==> src/rtl/gp_pkg.sv <==
// Shared constants for the grasspopper datapath: block width, bit-counter width
// and the deserializer FSM states.
package gp_pkg;
   localparam int GP_BLOCK_W = 128;
   localparam int GP_CNT_W   = $clog2(GP_BLOCK_W);

   typedef enum logic {
      GP_DS_IDLE,
      GP_DS_SHIFT
   } gp_ds_state_e;
endpackage

==> src/rtl/gp_block_fifo.sv <==
// Small block FIFO with a registered head output that holds its last value
// when the buffer drains.
module gp_block_fifo
   import gp_pkg::*;
#(
   parameter int BLOCK_W = GP_BLOCK_W,
   parameter int DEPTH   = 2
) (
   input  logic               clk,
   input  logic               reset,
   input  logic               push_i,
   input  logic               pop_i,
   input  logic [BLOCK_W-1:0] din_i,
   output logic [BLOCK_W-1:0] dout_o,
   output logic               full_o,
   output logic               empty_o
);
   localparam int PTR_W = (DEPTH > 1) ? $clog2(DEPTH) : 1;
   localparam int CNT_W = $clog2(DEPTH + 1);

   logic [BLOCK_W-1:0] mem_q [DEPTH];
   logic [BLOCK_W-1:0] dout_q, dout_d;
   logic [PTR_W-1:0]   wr_ptr_q, wr_ptr_d, rd_ptr_q, rd_ptr_d;
   logic [CNT_W-1:0]   count_q, count_d;
   logic               do_push, do_pop;

   function automatic logic [PTR_W-1:0] ptr_inc(input logic [PTR_W-1:0] p);
      return (p == PTR_W'(DEPTH - 1)) ? '0 : p + PTR_W'(1);
   endfunction

   always_comb begin
      do_pop   = pop_i && (count_q != '0);
      do_push  = push_i && ((count_q != CNT_W'(DEPTH)) || do_pop);
      count_d  = count_q + CNT_W'(do_push) - CNT_W'(do_pop);
      rd_ptr_d = do_pop ? ptr_inc(rd_ptr_q) : rd_ptr_q;
      wr_ptr_d = do_push ? ptr_inc(wr_ptr_q) : wr_ptr_q;
      dout_d   = dout_q;
      // New head is the post-write contents of the slot at the next read pointer
      if (count_d != '0) begin
         if (do_push && (wr_ptr_q == rd_ptr_d)) dout_d = din_i;
         else                                   dout_d = mem_q[rd_ptr_d];
      end
   end

   always_ff @(posedge clk) begin
      if (do_push) mem_q[wr_ptr_q] <= din_i;
   end

   always_ff @(posedge clk or posedge reset) begin
      if (reset) begin
         wr_ptr_q <= '0;
         rd_ptr_q <= '0;
         count_q  <= '0;
         dout_q   <= '0;
      end else begin
         wr_ptr_q <= wr_ptr_d;
         rd_ptr_q <= rd_ptr_d;
         count_q  <= count_d;
         dout_q   <= dout_d;
      end
   end

   assign dout_o  = dout_q;
   assign full_o  = (count_q == CNT_W'(DEPTH));
   assign empty_o = (count_q == '0);
endmodule

==> src/rtl/gp_deserializer.sv <==
// Reassembles the encoder's busy-qualified serial stream into BLOCK_W-bit blocks
// (first bit received lands in the MSB) and buffers them for a valid/ready consumer.
module gp_deserializer
   import gp_pkg::*;
#(
   parameter  int BLOCK_W    = GP_BLOCK_W,
   parameter  int FIFO_DEPTH = 2,
   localparam int CNT_W      = $clog2(BLOCK_W)
) (
   input  logic               clk,
   input  logic               reset,
   input  logic               ser_i,
   input  logic               busy_i,
   input  logic               clear_i,
   output logic [BLOCK_W-1:0] block_o,
   output logic               valid_o,
   input  logic               ready_i,
   output logic               short_o,
   output logic               overrun_o,
   output logic [CNT_W-1:0]   bit_cnt_o
);
   // The final bit of a block comes straight from ser_i, so only BLOCK_W-1 bits are held.
   logic [BLOCK_W-2:0] sr_q;
   logic [CNT_W-1:0]   cnt_q;
   gp_ds_state_e       state_q;
   logic               short_q, overrun_q;

   logic fifo_full, fifo_empty, pop, last_bit, short_set, overrun_set;

   assign last_bit    = busy_i && (cnt_q == CNT_W'(BLOCK_W - 1));
   assign pop         = valid_o && ready_i;
   assign short_set   = (state_q == GP_DS_SHIFT) && !busy_i && (cnt_q != '0);
   assign overrun_set = last_bit && fifo_full && !pop;

   gp_block_fifo #(
      .BLOCK_W (BLOCK_W),
      .DEPTH   (FIFO_DEPTH)
   ) u_fifo (
      .clk     (clk),
      .reset   (reset),
      .push_i  (last_bit),
      .pop_i   (pop),
      .din_i   ({sr_q, ser_i}),
      .dout_o  (block_o),
      .full_o  (fifo_full),
      .empty_o (fifo_empty)
   );

   always_ff @(posedge clk or posedge reset) begin
      if (reset) begin
         state_q   <= GP_DS_IDLE;
         sr_q      <= '0;
         cnt_q     <= '0;
         short_q   <= 1'b0;
         overrun_q <= 1'b0;
      end else begin
         case (state_q)
            GP_DS_IDLE:  if (busy_i)  state_q <= GP_DS_SHIFT;
            GP_DS_SHIFT: if (!busy_i) state_q <= GP_DS_IDLE;
            default:                  state_q <= GP_DS_IDLE;
         endcase

         if (busy_i) begin
            sr_q  <= {sr_q[BLOCK_W-3:0], ser_i};
            cnt_q <= last_bit ? '0 : cnt_q + CNT_W'(1);
         end else begin
            cnt_q <= '0;
         end

         if (short_set)    short_q <= 1'b1;
         else if (clear_i) short_q <= 1'b0;

         if (overrun_set)  overrun_q <= 1'b1;
         else if (clear_i) overrun_q <= 1'b0;
      end
   end

   assign valid_o   = !fifo_empty;
   assign short_o   = short_q;
   assign overrun_o = overrun_q;
   assign bit_cnt_o = cnt_q;
endmodule
==> config.mk <==
export PLATFORM = ihp-sg13g2
export DESIGN_NAME = gp_deserializer
export DESIGN_NICKNAME = d
export VERILOG_FILES = /design/src/rtl/gp_pkg.sv /design/src/rtl/gp_block_fifo.sv /design/src/rtl/gp_deserializer.sv
export SDC_FILE = /design/constraint.sdc
export NUM_CORES = 1
export LEC_CHECK = 0
export ABC_AREA = 1
export BUFFER_PORTS_ARGS = -buffer_cell sg13g2_buf_2
export CORE_ASPECT_RATIO = 1.2
export CORE_MARGIN = 20
export CORE_UTILIZATION = 24
export DETAILED_ROUTE_END_ITERATION = 8
export GPL_ROUTABILITY_DRIVEN = 0
export MAX_ROUTING_LAYER = Metal4
export PLACE_DENSITY = 0.36
export SYNTH_ARGS = -nofsm -noshare
export SYNTH_HDL_FRONTEND = slang
export SYNTH_SLANG_ARGS = --single-unit
export TNS_END_PERCENT = 1
==> constraint.sdc <==
create_clock -name clk -period 12.65 [get_ports clk]
set_input_delay 1.8975 -clock clk [delete_from_list [all_inputs] [get_ports clk]]
set_output_delay 1.8975 -clock clk [all_outputs]
set_load 0.01 [all_outputs]
==> results.md <==
* Slowest Stage Delay on Critical Path at 260 ps
* Width of the die at 430 um
* Pwr/cell area at 102 mW/mm2
* CTS tree: done
* Total global routing overflow at 0
* Seq/Total Area, Yosys at 0.586
* Gr busiest metal: Metal2
* Setup violators final at 0
* Antenna cell count at 0
* H-tree Lvls at 4
* Skew final at 10.4 ps
* Fmax at 0.238 GHz
* Rows at 123
* Initial DRC Count at 465
* CP startpoint kind: input pin
* Grt Metal2 use at 0.121
* Part of the power in registers at 0.519
* Area of the multi-input gates at 0.0149 mm2
* Vias per cell at 5.62
* Max-Cap Viols at 0
* Tcrit/Tclk final at 0.333
* Total GRT Usage at 0.0690
* Synth Cell Area at 0.0439 mm2
* Max-fanout violation count at 1
* Worst Max-Slew Pin Slew at 342 ps
* Fin. max-slew vios at 0
* Yosys reg bits at 525
* Post-CTS Hold Fix Bufs at 0
* CP required at 12,880 ps
* Placed instance area at 0.0467 mm2
* Initial antenna violation count at 0
* Gate power share at 0.161
* Layout cell share with drive strength beyond 1 at 0.153
* Vias in the first global route at 18,900
* Tapcell count at 0
* Hold Crit Class: reg2reg
* CTS resizes at 0
* Area grow syn2layout at 16.6%
* Switching share of power at 0.211
* Static Leak at 8380 nW
* DRC at 0
* Initial core utilization at 0.242
* Dpl hpwl at 63.2 mm
* Failing checks: fanout limit
* RSZ-0062 raised after global routing: false
* Max rail drop VDD at 2.74 mV
* Root buf cell: buf_16
* Io pins at 144
* Largest net degree at the start of global routing at 17
* Worst skew pair latency at 340 ps
* Top cell by count, worst path: buf_1
* Final instance area at 0.0512 mm2
* Clk sinks at 525
* Setup CP Type: in2reg
* CTS Buf Count at 83
* Critical Path AT at 4440 ps
* First-pass GRT wire length at 130 mm
* Syn_area_per_cell at 18.0 um2
* CP Max Fanout at 8
* Synth warnings at 1
* Clk slew on worst S/H paths at 20 ps
* Nets@finish at 3,037
* Routed Antenna Nets at 0
* CP endpoint kind: flop
* Core area at 0.181 mm2
* WL/cell at 27.5 um
* Via count at 17,100
* Total routed wirelength at 83.7 mm
* PortBufs at 143
* Number of library cell types mapped by synthesis at 21
* Slowest cell on crit path: buf_1
* Clk pwr share at 0.320
* Status: finished with violations
* Crit-path cells: buf_2, inv_1, nor3_2, nand2_1, nand2_1, nand2_2, nand3_1, buf_1, buf_1, buf_1, buf_1, buf_1, buf_1, nand2_2, nand2_2
* Slew margin rel. at 0.864
* Metal4 GRT Util at 0
* Final hold viol count at 0
* Fillers at 12,300
* Register area at 0.0257 mm2
* Setup_tns at 0 ps
* Synth Instances at 2,433
* Metal3 usage at 0.0829
* 1st-pass router iterations at 6
* Chip height at 508 um
* Sw power at 1.10 mW
* Tot Pwr at 5.22 mW
* Internal at 4.11 mW
* Bufs on Longest Clock Path at 3
* Die area at 0.219 mm2
* Post-CTS Setup Inserts at 0
* Crit path time final at 4210 ps
-- layout by cell type, fill, tap and decap left out --
cell type	synthesis	final
a21oi_1	3	3
buf_1	43	293
buf_16	14	97
buf_2	62	143
buf_8	4	1
dfrbpq_1	525	525
inv_1	144	144
inv_2	1	1
mux2_1	128	128
nand2_1	561	561
nand2_2	222	222
nand2b_1	1	1
nand3_1	134	134
nand4_1	2	2
nor2_1	7	7
nor3_1	7	7
nor3_2	3	3
o21ai_1	514	514
tiehi	1	256
xnor2_1	2	2
-- registers in the layout (all words and copies together) (netlist names) --
| signal | flops |
|---|---|
| bit_cnt_o | 7 |
| u_fifo.count_q | 2 |
| u_fifo.dout_o | 128 |
| overrun_o | 1 |
| u_fifo.mem_q | 256 |
| u_fifo.wr_ptr_q | 1 |
| state_q | 1 |
| sr_q | 127 |
| u_fifo.rd_ptr_q | 1 |
| short_o | 1 |
-- kinds of logic after synthesis --
kind of cell           Yosys count  share of synthesized area
AO/OA/AOI/OAI                  517                      0.107
AND/OR/NAND/NOR                937                      0.180
other                            1                   0.000165
flip-flops                     525                      0.586
multiplexers                   128                     0.0530
buffers and inverters          323                     0.0728
XOR/XNOR                         2                   0.000662
-- path summary, 6_finish.rpt --
| path | to | depth (start not counted) | startpoint | slack (ps) |
|---|---|---|---|---|
| worst max register to register | u_fifo.dout_o[41]$_DFFE_PP0P_ | 16 | bit_cnt_o[0]$_DFF_PP0_ | 9610 |
| worst min-delay path | sr_q[15]$_DFFE_PP0P_ | 2 | sr_q[14]$_DFFE_PP0P_ | 280 |
| worst max-delay path | u_fifo.dout_o[41]$_DFFE_PP0P_ | 15 | busy_i | 8440 |
| max in group asynchronous | u_fifo.dout_o[116]$_DFFE_PP0P_ | 8 | reset | 9170 |
| worst min register to register | sr_q[15]$_DFFE_PP0P_ | 2 | sr_q[14]$_DFFE_PP0P_ | 280 |
| min in group asynchronous | u_fifo.dout_o[42]$_DFFE_PP0P_ | 2 | reset | 1900 |
-- power groups by stage --
stage	combinational, mW	sequential (mW)	clock (mW)
2_1_floorplan	0.580	2.77	0
6_report	0.841	2.71	1.67
5_1_grt	0.952	2.74	1.77
3_3_place_gp	0.874	2.74	0
3_5_place_dp	0.875	2.74	0
4_1_cts	0.879	2.72	1.70
-- synthesized netlist by cell type, drive strengths merged --
cell / count / area (um2)
nand2: 783 / 6490
dfrbpq: 525 / 25700
o21ai: 514 / 4660
buf: 178 / 2400
inv: 145 / 791
nand3: 134 / 1220
mux2: 128 / 2320
nor3: 10 / 112
nor2: 7 / 50.8
a21oi: 3 / 27.2
nand4: 2 / 21.8
xnor2: 2 / 29.0
nand2b: 1 / 9.07
tiehi: 1 / 7.26
-- metal layers --
metal	vias to the layer above	wire length, um
Metal2	7699	45700
Metal4	0	285
Metal1	9366	-
Metal3	53	37700
Metal5	-	0
-- critical path, delay by kind of cell --
| family | cells | cell delay [ps] |
|---|---|---|
| and+or+nand+nor | 7 | 850 |
| buffers and inverters | 8 | 1670 |
-- stage by stage --
step / setup WS, ps / util / hold slack (ps) / instances
2_1_floorplan: 6000 / - / 263 / 2688
3_3_place_gp: 8030 / 0.258 / 274 / 2946
3_5_place_dp: 7980 / 0.258 / 276 / 2946
4_1_cts: 8420 / 0.282 / 261 / 3044
5_1_grt: 8210 / 0.282 / 275 / 3044
6_report: 8440 / 0.282 / 281 / 3044
-- area by class of cell --
cell class,instances,share of cell area
repair buffers,436,0.0669
tie cells,256,0.0363
inverters,145,0.0155
multi-input cells,1584,0.292
clock buffers,98,0.0865
flip-flops and latches,525,0.503
No activity file was read; power rests on OpenSTA's default activity.
